This design was run with a modified .lib file in place of the original IHP SG13G2 PDK's. Gate delays, capacitances and power were changed (see the excerpt below), so these are not the results of the original IHP SG13G2. The PDK's .lef, .gds and wire RC files are unchanged.

===== src/rtl/debounce_bank_if.sv =====
// Switch-side bundle of the debouncer bank: raw levels in, clean levels and edge pulses out.
// The master drives the raw inputs; the debouncer is the slave.
interface debounce_bank_if #(
  parameter int N = 4
);
  logic [N-1:0] din;
  logic [N-1:0] dout;
  logic [N-1:0] rise;
  logic [N-1:0] fall;
  logic         any_chg;

  modport master (
    output din,
    input  dout,
    input  rise,
    input  fall,
    input  any_chg
  );

  modport slave (
    input  din,
    output dout,
    output rise,
    output fall,
    output any_chg
  );
endinterface


===== src/rtl/debounce_bank.sv =====
// N-channel switch debouncer: per-channel synchroniser, shared sample prescaler,
// per-channel stability counter, registered level plus one-clock rise/fall pulses.
module debounce_bank #(
  parameter int N           = 4,
  parameter int DIV         = 4,
  parameter int STABLE      = 3,
  parameter int SYNC_STAGES = 2,
  parameter bit RST_VAL     = 1'b0
) (
  input logic            clk,
  input logic            rst,
  debounce_bank_if.slave bus
);

  localparam int PW = (DIV > 1) ? $clog2(DIV) : 1;
  localparam int CW = (STABLE > 1) ? $clog2(STABLE) : 1;
  localparam logic [PW-1:0] PC_LAST  = PW'(DIV - 1);
  localparam logic [CW-1:0] CNT_LAST = CW'(STABLE - 1);

  logic [SYNC_STAGES-1:0] sync_q [N];
  logic [N-1:0]           s;

  logic [PW-1:0] pc;
  logic          tick;

  logic [CW-1:0] cnt_q   [N];
  logic [CW-1:0] cnt_nxt [N];
  logic [N-1:0]  dout_q;
  logic [N-1:0]  dout_nxt;
  logic [N-1:0]  rise_q;
  logic [N-1:0]  rise_nxt;
  logic [N-1:0]  fall_q;
  logic [N-1:0]  fall_nxt;
  logic          any_q;

  // Only the last flop of each chain is ever looked at downstream.
  always_ff @(posedge clk) begin
    for (int i = 0; i < N; i++) begin
      if (rst) begin
        sync_q[i] <= {SYNC_STAGES{RST_VAL}};
      end else begin
        sync_q[i] <= {sync_q[i][SYNC_STAGES-2:0], bus.din[i]};
      end
    end
  end

  always_comb begin
    s = '0;
    for (int i = 0; i < N; i++) begin
      s[i] = sync_q[i][SYNC_STAGES-1];
    end
  end

  // With DIV=1 the counter is pinned at zero, so every cycle is a sample tick.
  assign tick = (pc == PC_LAST);

  always_ff @(posedge clk) begin
    if (rst) begin
      pc <= '0;
    end else if (tick) begin
      pc <= '0;
    end else begin
      pc <= pc + PW'(1);
    end
  end

  always_comb begin
    dout_nxt = dout_q;
    rise_nxt = '0;
    fall_nxt = '0;
    for (int i = 0; i < N; i++) begin
      cnt_nxt[i] = cnt_q[i];
    end
    if (tick) begin
      for (int i = 0; i < N; i++) begin
        if (s[i] == dout_q[i]) begin
          cnt_nxt[i] = '0;
        end else if (cnt_q[i] == CNT_LAST) begin
          dout_nxt[i] = s[i];
          cnt_nxt[i]  = '0;
          rise_nxt[i] = s[i];
          fall_nxt[i] = ~s[i];
        end else begin
          cnt_nxt[i] = cnt_q[i] + CW'(1);
        end
      end
    end
  end

  // Pulses are registered alongside dout so they line up with the level change.
  always_ff @(posedge clk) begin
    if (rst) begin
      dout_q <= {N{RST_VAL}};
      rise_q <= '0;
      fall_q <= '0;
      any_q  <= 1'b0;
      for (int i = 0; i < N; i++) begin
        cnt_q[i] <= '0;
      end
    end else begin
      dout_q <= dout_nxt;
      rise_q <= rise_nxt;
      fall_q <= fall_nxt;
      any_q  <= |(rise_nxt | fall_nxt);
      for (int i = 0; i < N; i++) begin
        cnt_q[i] <= cnt_nxt[i];
      end
    end
  end

  assign bus.dout    = dout_q;
  assign bus.rise    = rise_q;
  assign bus.fall    = fall_q;
  assign bus.any_chg = any_q;

endmodule

===== src/flat_wrapper.sv =====
// flat-port wrapper written by rule: the top's interface ports become plain ports
module debounce_bank_flat 
#(
  parameter int N           = 4,
  parameter int DIV         = 4,
  parameter int STABLE      = 3,
  parameter int SYNC_STAGES = 2,
  parameter bit RST_VAL     = 1'b0
)
  (clk, rst, bus_din, bus_dout, bus_rise, bus_fall, bus_any_chg);
  debounce_bank_if #(.N(N)) bus_i ();
  input logic clk;
  input logic rst;
  input wire logic [$bits(bus_i.din)-1:0] bus_din;
  output wire logic [$bits(bus_i.dout)-1:0] bus_dout;
  output wire logic [$bits(bus_i.rise)-1:0] bus_rise;
  output wire logic [$bits(bus_i.fall)-1:0] bus_fall;
  output wire logic [$bits(bus_i.any_chg)-1:0] bus_any_chg;
  assign bus_i.din = bus_din;
  assign bus_dout = bus_i.dout;
  assign bus_rise = bus_i.rise;
  assign bus_fall = bus_i.fall;
  assign bus_any_chg = bus_i.any_chg;
  debounce_bank #(.N(N), .DIV(DIV), .STABLE(STABLE), .SYNC_STAGES(SYNC_STAGES), .RST_VAL(RST_VAL)) u_core (.clk(clk), .rst(rst), .bus(bus_i));
endmodule

===== config.mk =====
export PLATFORM = ihp-sg13g2
export DESIGN_NAME = debounce_bank_flat
export DESIGN_NICKNAME = d
export VERILOG_FILES = /design/src/rtl/debounce_bank_if.sv /design/src/rtl/debounce_bank.sv /design/src/flat_wrapper.sv
export SDC_FILE = /design/constraint.sdc
export NUM_CORES = 1
export LEC_CHECK = 0
export BUFFER_PORTS_ARGS = -buffer_cell sg13g2_buf_2
export CAP_MARGIN = 20
export CORE_MARGIN = 20
export CORE_UTILIZATION = 30
export DETAILED_ROUTE_END_ITERATION = 16
export HOLD_SLACK_MARGIN = 0.12
export LIB_FILES = /design/modified/sg13g2_stdcell_typ_1p20V_25C.lib
export SLEW_MARGIN = 15
export SYNTH_ARGS = -nofsm -noshare
export SYNTH_HDL_FRONTEND = slang
export SYNTH_SLANG_ARGS = --single-unit

===== constraint.sdc =====
create_clock -name clk -period 1.24 [get_ports clk]
set_input_delay 0.124 -clock clk [delete_from_list [all_inputs] [get_ports clk]]
set_output_delay 0.124 -clock clk [all_outputs]
set_load 0.005 [all_outputs]

===== ihp-sg13g2_excerpts/config.mk =====
# From ihp-sg13g2/config.mk (excerpt)
# A value set with ?= is a default, which the design's own settings replace.
export DONT_USE_CELLS += \
sg13g2_lgcp_1 \
sg13g2_sighold \
sg13g2_slgcp_1 \
sg13g2_dfrbp_2
export CORE_MARGIN ?= 17.5
export PLACE_DENSITY ?= 0.65
export MIN_ROUTING_LAYER    ?= Metal2
export MAX_ROUTING_LAYER    ?= Metal5

===== ihp-sg13g2_excerpts/tech.lef =====
# From ihp-sg13g2/lef/sg13g2_tech.lef (excerpt)
LAYER Metal2
  TYPE ROUTING ;
  DIRECTION VERTICAL ;
  PITCH 0.48 ;
  WIDTH 0.20 ;
END Metal2
LAYER Metal3
  TYPE ROUTING ;
  DIRECTION HORIZONTAL ;
  PITCH 0.42 ;
  WIDTH 0.20 ;
END Metal3
LAYER Metal4
  TYPE ROUTING ;
  DIRECTION VERTICAL ;
  PITCH 0.48 ;
  WIDTH 0.20 ;
END Metal4
LAYER Metal5
  TYPE ROUTING ;
  DIRECTION HORIZONTAL ;
  PITCH 0.42 ;
  WIDTH 0.20 ;
END Metal5
# From ihp-sg13g2/lef/sg13g2_stdcell.lef (excerpt)
SITE CoreSite
  CLASS CORE ;
  SIZE 0.48 BY 3.78 ;
END CoreSite

===== ihp-sg13g2_excerpts/setRC.tcl =====
# From ihp-sg13g2/setRC.tcl (excerpt)
# kohm/um and pF/um, for estimates until the routed wires are extracted.
set_layer_rc -layer Metal2 -resistance 2.53519E-03 -capacitance 1.69121E-04
set_layer_rc -layer Metal3 -resistance 1.54329E-03 -capacitance 1.82832E-04
set_layer_rc -layer Metal4 -resistance 6.31424E-04 -capacitance 1.66454E-04
set_layer_rc -layer Metal5 -resistance 6.84051E-04 -capacitance 8.57431E-05
set_wire_rc -signal -resistance 2.07259E-03 -capacitance 1.73072E-04
set_wire_rc -clock -resistance 2.48603E-03 -capacitance 1.44812E-04

===== ihp-sg13g2_excerpts/modified/cells.lib =====
/* modified .lib (not the original values) */
/* Excerpt of the modified library that the flow read. Cells: for some kinds of gate, the type with
   the most instances after synthesis of the first run. It also covers part of the worst setup path
   after layout of the first run. Some of that path's arcs have their delay table, with only the
   index points near the path's slews and loads. Where several tables fit an arc's edges, the
   slowest sets its delay; tables that set no delay on this path are left out. The other tables are
   samples, cut to their first index points. Other cells, attributes and tables are omitted. */
/* /design/modified/sg13g2_stdcell_typ_1p20V_25C.lib (modified) */
library (sg13g2_stdcell_typ_1p20V_25C) {
  delay_model : table_lookup;
  capacitive_load_unit (1,pf);
  leakage_power_unit : "1pW";
  time_unit : "1ns";
  voltage_unit : "1V";
  nom_voltage : 1.2;
  power_lut_template (POWER_7x7ds1) {
    variable_1 : input_transition_time;
    variable_2 : total_output_net_capacitance;
  }
  lu_table_template (TIMING_DELAY_7x7ds1) {
    variable_1 : input_net_transition;
    variable_2 : total_output_net_capacitance;
  }
  power_lut_template (passive_POWER_7x1ds1) {
    variable_1 : input_transition_time;
  }
  cell (sg13g2_a22oi_1) {
    area : 10.8486;
    cell_leakage_power : 180.525;
    pin (Y) {
      direction : "output";
      function : "!((A1*A2)+(B1*B2))";
      timing () {
        related_pin : "A1";
        timing_sense : negative_unate;
        timing_type : combinational;
        cell_rise (TIMING_DELAY_7x7ds1) {
          index_1 ("0.0186, 0.0966");
          index_2 ("0.001, 0.0234, 0.039");
          values ( \
            "0.0638089, 0.218949, 0.325374", \
            "0.096793, 0.25825, 0.365116" \
          );
        }
      }
      internal_power () {
        related_pin : "B2";
        rise_power (POWER_7x7ds1) {
          index_1 ("0.0186, 0.0966");
          index_2 ("0.001, 0.0234, 0.039");
          values ( \
            "0.0025071, 0.00274384, 0.00273242", \
            "0.00225054, 0.00252477, 0.00258331" \
          );
        }
      }
    }
    pin (A1) {
      direction : "input";
      capacitance : 0.0030105;
    }
    pin (A2) {
      direction : "input";
      capacitance : 0.00300282;
    }
    pin (B1) {
      direction : "input";
      capacitance : 0.00294673;
    }
    pin (B2) {
      direction : "input";
      capacitance : 0.00292493;
    }
  }
  cell (sg13g2_buf_1) {
    area : 7.2576;
    cell_leakage_power : 188.642;
    pin (X) {
      direction : "output";
      function : "A";
      timing () {
        related_pin : "A";
        timing_sense : positive_unate;
        timing_type : combinational;
        cell_fall (TIMING_DELAY_7x7ds1) {
          index_1 ("0.0186, 0.0966");
          index_2 ("0.0234, 0.039");
          values ( \
            "0.101418, 0.134208", \
            "0.133608, 0.16646" \
          );
        }
      }
    }
    pin (A) {
      direction : "input";
      capacitance : 0.00210495;
    }
  }
  cell (sg13g2_dfrbpq_1) {
    area : 48.9888;
    cell_leakage_power : 1026.14;
    pin (Q) {
      direction : "output";
      function : "IQ";
      timing () {
        related_pin : "CLK";
        timing_sense : non_unate;
        timing_type : rising_edge;
        cell_rise (TIMING_DELAY_7x7ds1) {
          index_1 ("0.0186, 0.0966");
          index_2 ("0.001, 0.0234");
          values ( \
            "0.184448, 0.261436", \
            "0.228782, 0.306448" \
          );
        }
      }
    }
    pin (CLK) {
      direction : "input";
      capacitance : 0.00232653;
      internal_power () {
        rise_power (passive_POWER_7x1ds1) {
          index_1 ("0.0186, 0.0966");
          values ( \
            "0.0119305, 0.0115133" \
          );
        }
      }
    }
    pin (D) {
      direction : "input";
      capacitance : 0.00119248;
    }
    pin (RESET_B) {
      direction : "input";
      capacitance : 0.00427279;
    }
    ff (IQ,IQN) {
      clear : "RESET_B'";
      clocked_on : "CLK";
      next_state : "D";
    }
  }
  cell (sg13g2_inv_1) {
    area : 5.4432;
    cell_leakage_power : 115.296;
    pin (Y) {
      direction : "output";
      function : "!(A)";
      timing () {
        related_pin : "A";
        timing_sense : negative_unate;
        timing_type : combinational;
        cell_rise (TIMING_DELAY_7x7ds1) {
          index_1 ("0.0186, 0.0966");
          index_2 ("0.001, 0.0234, 0.039");
          values ( \
            "0.0339318, 0.14008, 0.211426", \
            "0.0657251, 0.210175, 0.284364" \
          );
        }
      }
    }
    pin (A) {
      direction : "input";
      capacitance : 0.00286745;
    }
  }
  cell (sg13g2_mux2_1) {
    area : 18.144;
    cell_leakage_power : 601.067;
    pin (X) {
      direction : "output";
      function : "(!S*A0)+(S*A1)";
      timing () {
        related_pin : "S";
        timing_sense : negative_unate;
        timing_type : combinational;
        when : "(A0 * !A1)";
        cell_fall (TIMING_DELAY_7x7ds1) {
          index_1 ("0.0966, 0.174");
          index_2 ("0.001, 0.0234");
          values ( \
            "0.178872, 0.247517", \
            "0.200997, 0.269519" \
          );
        }
      }
    }
    pin (A0) {
      direction : "input";
      capacitance : 0.00255811;
    }
    pin (A1) {
      direction : "input";
      capacitance : 0.00265384;
    }
    pin (S) {
      direction : "input";
      capacitance : 0.00464629;
    }
  }
  cell (sg13g2_nand2_2) {
    area : 10.8864;
    pin (Y) {
      direction : "output";
      function : "!(A*B)";
      timing () {
        related_pin : "A";
        timing_sense : negative_unate;
        timing_type : combinational;
        cell_fall (TIMING_DELAY_7x7ds1) {
          index_1 ("0.0186, 0.0966");
          index_2 ("0.001, 0.0468");
          values ( \
            "0.0419161, 0.194015", \
            "0.0734829, 0.256526" \
          );
        }
      }
    }
    pin (A) {
      direction : "input";
      capacitance : 0.00542387;
    }
    pin (B) {
      direction : "input";
      capacitance : 0.00554174;
    }
  }
  cell (sg13g2_nand3b_1) {
    area : 12.7008;
    cell_leakage_power : 266.358;
    pin (Y) {
      direction : "output";
      function : "!(!A_N*B*C)";
    }
    pin (A_N) {
      direction : "input";
      capacitance : 0.00215588;
    }
    pin (B) {
      direction : "input";
      capacitance : 0.0028839;
    }
    pin (C) {
      direction : "input";
      capacitance : 0.00290014;
    }
  }
  cell (sg13g2_nor2_1) {
    area : 7.2576;
    cell_leakage_power : 117.751;
    pin (Y) {
      direction : "output";
      function : "!(A+B)";
      timing () {
        related_pin : "B";
        timing_sense : negative_unate;
        timing_type : combinational;
        cell_rise (TIMING_DELAY_7x7ds1) {
          index_1 ("0.0186, 0.0966, 0.174");
          index_2 ("0.001, 0.0234");
          values ( \
            "0.0496212, 0.235038", \
            "0.0816456, 0.284463", \
            "0.0989439, 0.331029" \
          );
        }
      }
      internal_power () {
        related_pin : "B";
        rise_power (POWER_7x7ds1) {
          index_1 ("0.0186, 0.0966, 0.174");
          index_2 ("0.001, 0.0234");
          values ( \
            "0.00231879, 0.0027525", \
            "0.0022322, 0.00248956", \
            "0.00239216, 0.0024666" \
          );
        }
      }
    }
    pin (A) {
      direction : "input";
      capacitance : 0.00319271;
    }
    pin (B) {
      direction : "input";
      capacitance : 0.00306501;
    }
  }
  cell (sg13g2_nor3_2) {
    area : 16.3296;
    pin (Y) {
      direction : "output";
      function : "!(A+B+C)";
      timing () {
        related_pin : "C";
        timing_sense : negative_unate;
        timing_type : combinational;
        cell_rise (TIMING_DELAY_7x7ds1) {
          index_1 ("0.0186, 0.0966, 0.174, 0.3294");
          index_2 ("0.001, 0.0468, 0.078");
          values ( \
            "0.0648171, 0.354936, 0.547063", \
            "0.0973384, 0.395975, 0.589105", \
            "0.117308, 0.438827, 0.631877", \
            "0.144743, 0.521931, 0.720839" \
          );
        }
      }
    }
    pin (A) {
      direction : "input";
      capacitance : 0.00604767;
    }
    pin (B) {
      direction : "input";
      capacitance : 0.00603939;
    }
    pin (C) {
      direction : "input";
      capacitance : 0.00585044;
    }
  }
  cell (sg13g2_tiehi) {
    area : 7.2576;
    cell_leakage_power : 94.6477;
    pin (L_HI) {
      direction : "output";
      function : "1";
    }
  }
  cell (sg13g2_xor2_1) {
    area : 14.5152;
    cell_leakage_power : 334.519;
    pin (X) {
      direction : "output";
      function : "(A^B)";
      timing () {
        related_pin : "A";
        timing_sense : non_unate;
        timing_type : combinational;
        cell_rise (TIMING_DELAY_7x7ds1) {
          index_1 ("0.0186, 0.0966");
          index_2 ("0.001, 0.0234");
          values ( \
            "0.101596, 0.329854", \
            "0.151098, 0.387117" \
          );
        }
      }
    }
    pin (A) {
      direction : "input";
      capacitance : 0.0053431;
    }
    pin (B) {
      direction : "input";
      capacitance : 0.00477612;
    }
  }
}

The following results are with the modified .lib, not the original.
Use of the excerpt's cells after synthesis of the first run --
Cells by type:
- dfrbpq_1 | number 31, total area 1518.7 um^2
- nor2_1 | number 18, total area 130.6 um^2
- inv_1 | number 12, total area 65.3 um^2
- a22oi_1 | number 10, total area 108.5 um^2
- mux2_1 | number 4, total area 72.6 um^2
- xor2_1 | number 4, total area 58.1 um^2
- nand3b_1 | number 4, total area 50.8 um^2
- buf_1 | number 4, total area 29.0 um^2
- nand2_2 | number 1, total area 10.9 um^2
- tiehi | number 1, total area 7.3 um^2
- other types (5) | number 31, total area 288.5 um^2
- total | number 120, total area 2340.2 um^2

Cell delays on the worst setup path of the routed design of the first run --
Loads are pin plus wire capacitance. Wire resistance can move a delay away from a plain table lookup.
Launch: kind reg2reg, clock arrival at the launching flip-flop 0.1929 ns
Arcs:
- dfrbpq_1 | arc CLK -> Q, edges rise -> rise, wire delay to the input 0.0000 ns, input slew 0.0308 ns, fanout 3, load 0.0162 pF, cell delay 0.2436 ns, output arrival 0.4364 ns
- nand2_2 | arc A -> Y, edges rise -> fall, wire delay to the input 0.0001 ns, input slew 0.0870 ns, fanout 3, load 0.0117 pF, cell delay 0.1114 ns, output arrival 0.5479 ns
- buf_1 | arc A -> X, edges fall -> fall, wire delay to the input 0.0000 ns, input slew 0.0842 ns, fanout 8, load 0.0372 pF, cell delay 0.1573 ns, output arrival 0.7052 ns
- nor3_2 | arc C -> Y, edges fall -> rise, wire delay to the input 0.0003 ns, input slew 0.1133 ns, fanout 2, load 0.0124 pF, cell delay 0.1772 ns, output arrival 0.8828 ns
- mux2_1 | arc S -> X, edges rise -> fall, wire delay to the input 0.0002 ns, input slew 0.1690 ns, fanout 1, load 0.0038 pF, cell delay 0.2080 ns, output arrival 1.0909 ns
- nor2_1 | arc B -> Y, edges fall -> rise, wire delay to the input 0.0000 ns, input slew 0.0392 ns, fanout 1, load 0.0032 pF, cell delay 0.0768 ns, output arrival 1.1678 ns
At the end point: data arrival time 1.1678 ns, required time 1.2810 ns, slack 0.1132 ns

The following results are with the modified .lib, not the original.
==> metrics.txt, run 1 <==
ANT nets after route 0; CP max-delay cell dfrbpq_1; Final Max Slew Viols 0; syn avg cell area a little under 20 um2; post-place setup slack 0.0460 ns; Worst Setup End Kind flop; DR iter-0 viols 36; critical path arrival 1.17 ns; Max-Cap Viols 0; # nets final 193; DR vias 861; Die ar. 16500 um2; minimum clock period 1.13 ns; Detail Placement HPWL between 2000 and 2500 um; Port Buffer Count 18; final worst-path cycle share 90.9%; Sum Neg Setup Slack 0 ns; worst path bufs/invs 1; Remaining DRCs 0; Placed Cells roughly 170; Yosys cell types 15; antenna diode count 0; WL/cell ~17 um; Setup Buffers After CTS 0; RePlAce Congestion 0.473; Initial Utilization 32.0%; GR Layer Usage Metal2 between 7 and 8%; n_taps 0; height of the die 128 um; Post-Syn Area 2340 um2; Leakage Power roughly 460 nW; setup skew after layout 0.00218 ns; delay-heaviest family, CP simple AND/OR/NAND/NOR gates; Max clock buf depth 2; Die W about 130 um; multi-input gate area in the final layout 742 um2; Reg clk slew, reported paths about 0.030 ns; largest net degree at the start of global routing 9; sequential share of the synthesized area 64.9%; Final Hold Vio Count 0; area grow syn2layout 28.4%; 1st-pass router iterations 3; hold crit path type flop to flop; share of layout cells above drive strength 1 18.3%; Yosys reg bits 31; gr busiest metal Metal2; CP max stage delay 0.24 ns; initial antenna violation count 0; CTS buffer count 9; P per Cell Area 700 nW/um2; # fillers 455; FMAX between 800 and 900 MHz; TritonCTS clock tree built; Worst-Skew Late Latency 0.19 ns; flip-flop and latch area roughly 1500 um2; clock root cell buf_4; Cells after Synth 120; relative slew slack 91.6%; Synth warnings 1; crit start category flop; WP data required 1.28 ns; status finished, final reports clean; grt Metal3 use 4.57%; crit path max fanout 8; htree depth 3; RSZ-0062 raised after global routing no; # setup viols final 0; worst path cell trace nand2_2 > buf_1 > nor3_2 > mux2_1 > nor2_1; Vias/cell 4.63; worst hold margin 0.321 ns; total grt overflow 0; GR Util All Layers 2.93%; first-pass GRT wire length 4920 um; max-fanout violation count 0; final std cells w/o fill roughly 190; WS Path Type flop to flop; Metal4 Use GR 0%; worst-margin pin slew between 0.2 and 0.25 ns; Rows 22; total power 0.00210 W; Final WS setup 0.113 ns; IO Count 19; Max rail drop VDD 3.43 mV; vias in the first global route 858; Clock Sinks 31; drt total wl 3190 um; core area between 7000 and 8000 um2
==> cell usage in the layout (no fill, tap or decap) <==
cell,netlist,layout
dfrbpq_1,31,31
tiehi,1,31
buf_2,0,20
nor2_1,18,18
nor2b_1,16,16
inv_1,12,12
a22oi_1,10,10
nor3_1,12,9
buf_4,0,9
dlygate4sd3_1,0,7
nand3b_1,4,4
xor2_1,4,4
mux2_1,4,4
buf_1,4,4
nor3_2,0,3
nand2_2,1,1
nor2_2,1,1
xnor2_1,1,1
a21oi_1,1,1
==> area by class of cell <==
class / instances / share of cell area (%)
inverter: 12 / 2.17
tie: 31 / 7.48
sequential: 31 / 50.5
clock buffer: 10 / 4.65
timing repair buffer: 30 / 10.5
multi-input combinational: 72 / 24.7
==> per-stage QoR <==
stage	utilization [%]	instance area (um2)
after floorplan	-	2560
after global placement	37.4	2730
after detailed placement	37.4	2730
after CTS	40.9	2980
after global routing	41.2	3010
final	41.2	3010
==> sequential cells by signal (all words and copies together), names as in the netlist <==
name                flops
u_core.cnt_q            8
u_core.sync_q           8
u_core.pc               2
u_core.bus.rise         4
u_core.bus.fall         4
u_core.bus.any_chg      1
u_core.bus.dout         4
==> routing by layer <==
layer   vias to the layer above  wire length (um)
Metal3                        6              1390
Metal4                        0                34
Metal2                      334              1770
Metal1                      521                 -
Metal5                        -                 0
==> final timing paths <==
check / startpoint / end / slack [ns] / cells after the start
worst max-delay path: u_core.pc[0]$_SDFF_PP0_ / u_core.bus.dout[1]$_SDFFE_PP0P_ / 0.11 / 5
worst min-delay path: u_core.sync_q[3][0]$_SDFF_PP0_ / u_core.sync_q[3][1]$_SDFF_PP0_ / 0.32 / 1
worst max register to register: u_core.pc[0]$_SDFF_PP0_ / u_core.bus.dout[1]$_SDFFE_PP0P_ / 0.11 / 5
worst min register to register: u_core.sync_q[3][0]$_SDFF_PP0_ / u_core.sync_q[3][1]$_SDFF_PP0_ / 0.32 / 1
==> timing repair <==
action                                  in CTS  in global routing
hold buffers                                 7                  0
endpoints found under the setup margin       0                  4
hold endpoints to repair                     5                  0
gates resized for setup                      0                  3
==> report_power, final <==
group / internal (W) / switching (W)
Clock: 0.000349 / 0.000198
Sequential: 0.00148 / 0.00000687
Combinational: 0.0000366 / 0.0000303
==> kinds of logic after synthesis <==
family | count (synthesis) | share of synthesized area, %
buffers and inverters | 16 | 4.03
XOR/XNOR | 5 | 3.10
AO/OA/AOI/OAI | 11 | 5.02
multiplexers | 4 | 3.10
other | 1 | 0.310
flip-flops | 31 | 64.9
AND/OR/NAND/NOR | 52 | 19.5
==> synth_stat cells <==
| master | count | area, um2 |
|---|---|---|
| a22oi_1 | 10 | 108 |
| nor3_1 | 12 | 109 |
| xor2_1 | 4 | 58.1 |
| inv_1 | 12 | 65.3 |
| nor2_2 | 1 | 10.9 |
| a21oi_1 | 1 | 9.07 |
| nand3b_1 | 4 | 50.8 |
| mux2_1 | 4 | 72.6 |
| nand2_2 | 1 | 10.9 |
| dfrbpq_1 | 31 | 1520 |
| tiehi | 1 | 7.26 |
| nor2_1 | 18 | 131 |
| nor2b_1 | 16 | 145 |
| xnor2_1 | 1 | 14.5 |
| buf_1 | 4 | 29.0 |
(Power assumes the default switching activity.)
==> run 2, diff against run 1 <==
Settings changed: PLACE_DENSITY set to 0.48.
The following results are with the modified .lib, not the original.
==> run 2 against run 1 <==
Net effect:
- first-iteration DRC count is 2.8% higher
- highest routed layer unchanged
- power about the same
- sequential power barely moved
- final area is 0.78% lower
- clock power is 0.7% higher
- critical endpoint is now u_core.cnt_q[1][0]$_SDFFE_PP0P_
- non-clock buffer count down 1
- cell count shrank 0.54%
- largest power group unchanged
==> metrics.txt, run 2 (synthesized netlist as in run 1, its figures left out) <==
status finished, final reports clean; Post-DP Area 2730 um2; Final Util 40.8%; hold crit path type input pin to flop; 1st-pass router iterations 4; worst path cell trace xor2_1 > nor2b_1 > a22oi_1 > nor2_1; worst hold margin 0.127 ns; CTS buffer count 9; Vias/cell 4.76; Reg2Reg Setup Slack 0.09 ns; RePlAce Congestion 0.463; Metal4 Use GR 0%; share of layout cells above drive strength 1 20.0%; gr busiest metal Metal2; P per Cell Area 705 nW/um2; setup skew after layout 0.00266 ns; CP max stage delay 0.31 ns; GR Util All Layers about 3.2%; DR vias 881; Reg clk slew, reported paths around 0.03 ns; clock root cell buf_4; WS Path Type flop to flop; Worst-Skew Late Latency 0.20 ns; minimum clock period about 1.2 ns; Remaining DRCs 0; Final Hold Vio Count 0; total power 0.00210 W; worst-margin pin slew 0.221 ns; grt Metal3 use 4.79%; relative slew slack 91.2%; area grow syn2layout 27.4%; # nets final around 190; Placed Cells 169; total grt overflow 0; Rows 22; initial antenna violation count 0; crit path max fanout 4; crit start category flop; flip-flop and latch area 1520 um2; Die W ~130 um; n_taps 0; height of the die 128 um; max-fanout violation count 0; core area between 7000 and 8000 um2; Detail Placement HPWL approximately 2400 um; Clock Sinks 31; DR iter-0 viols 37; GR Layer Usage Metal2 roughly 8.5%; Max rail drop VDD approximately 4.1 mV; # fillers 471; CP max-delay cell xor2_1; Finished Cell Area 2980 um2; Worst Setup End Kind flop; Final Max Slew Viols 0; antenna diode count 0; # setup viols final 0; RSZ-0062 raised after global routing yes; FMAX 867 MHz; ANT nets after route 0; first-pass GRT wire length between 5000 and 6000 um; Max-Cap Viols 0; final worst-path cycle share between 90 and 100%; most frequent cells in the layout dfrbpq_1, tiehi, buf_2; IO Count 19; Leakage Power 461 nW; Max clock buf depth 2; final std cells w/o fill 185; multi-input gate area in the final layout 749 um2; vias in the first global route a little over 900; Die ar. about 16000 um2; critical path arrival 1.20 ns; htree depth 3; WP data required 1.28 ns; WL/cell ~18 um; TritonCTS clock tree built; Initial Utilization between 30% and 40%; Largest regs u_core.cnt_q x8, u_core.sync_q x8; largest net degree at the start of global routing 9; Port Buffer Count 18; drt total wl between 3000 and 4000 um
## run 2: layout make-up
| cell class | instances | area share [%] |
|---|---|---|
| sequential | 31 | 50.9 |
| multi-input combinational | 72 | 25.1 |
| timing repair buffer | 29 | 9.55 |
| tie | 31 | 7.54 |
| clock buffer | 10 | 4.68 |
| inverter | 12 | 2.19 |
## run 2: critical path: cells and delay by family (launching register included)
family	cells	cell delay (ns)
xor+xnor	1	0.31
simple gates	2	0.33
compound gates	1	0.11
flops	1	0.25
## run 2: path summary, 6_finish.rpt
kind / startpoint / end / cells after the start
max: u_core.bus.dout[1]$_SDFFE_PP0P_ / u_core.cnt_q[1][0]$_SDFFE_PP0P_ / 4
min: rst / u_core.sync_q[0][1]$_SDFF_PP0_ / 2
max reg2reg: u_core.bus.dout[1]$_SDFFE_PP0P_ / u_core.cnt_q[1][0]$_SDFFE_PP0P_ / 4
min reg2reg: u_core.sync_q[0][0]$_SDFF_PP0_ / u_core.sync_q[0][1]$_SDFF_PP0_ / 1
## run 2: where the power goes
part | total [W] | internal (W) | switching (W)
clock network | 0.000551 | 0.000349 | 0.000202
logic | 0.0000623 | 0.0000315 | 0.0000308
registers | 0.00149 | 0.00148 | 0.00000692
## run 2: what timing repair did
action                                  CTS  global route
setup buffers                             0             2
hold buffers                              4             0
resized for setup                         0             4
endpoints found under the setup margin    0             9
hold endpoints to repair                  4             0
## run 2: metrics by stage
stage                     setup TNS [ns]  setup WS, ns
after floorplan                        0         0.222
after global placement                 0        0.0865
after detailed placement               0        0.0345
after CTS                              0        0.0248
after global routing             -0.0148       -0.0148
final                                  0        0.0866
## run 2: metal layers
layer   up-vias  part of all wire (%)  routed length (um)
Metal1      518                     -                   -
Metal5        -                     0                   0
Metal3        7                    41                1360
Metal4        0                  0.72                  24
Metal2      356                    58                1950
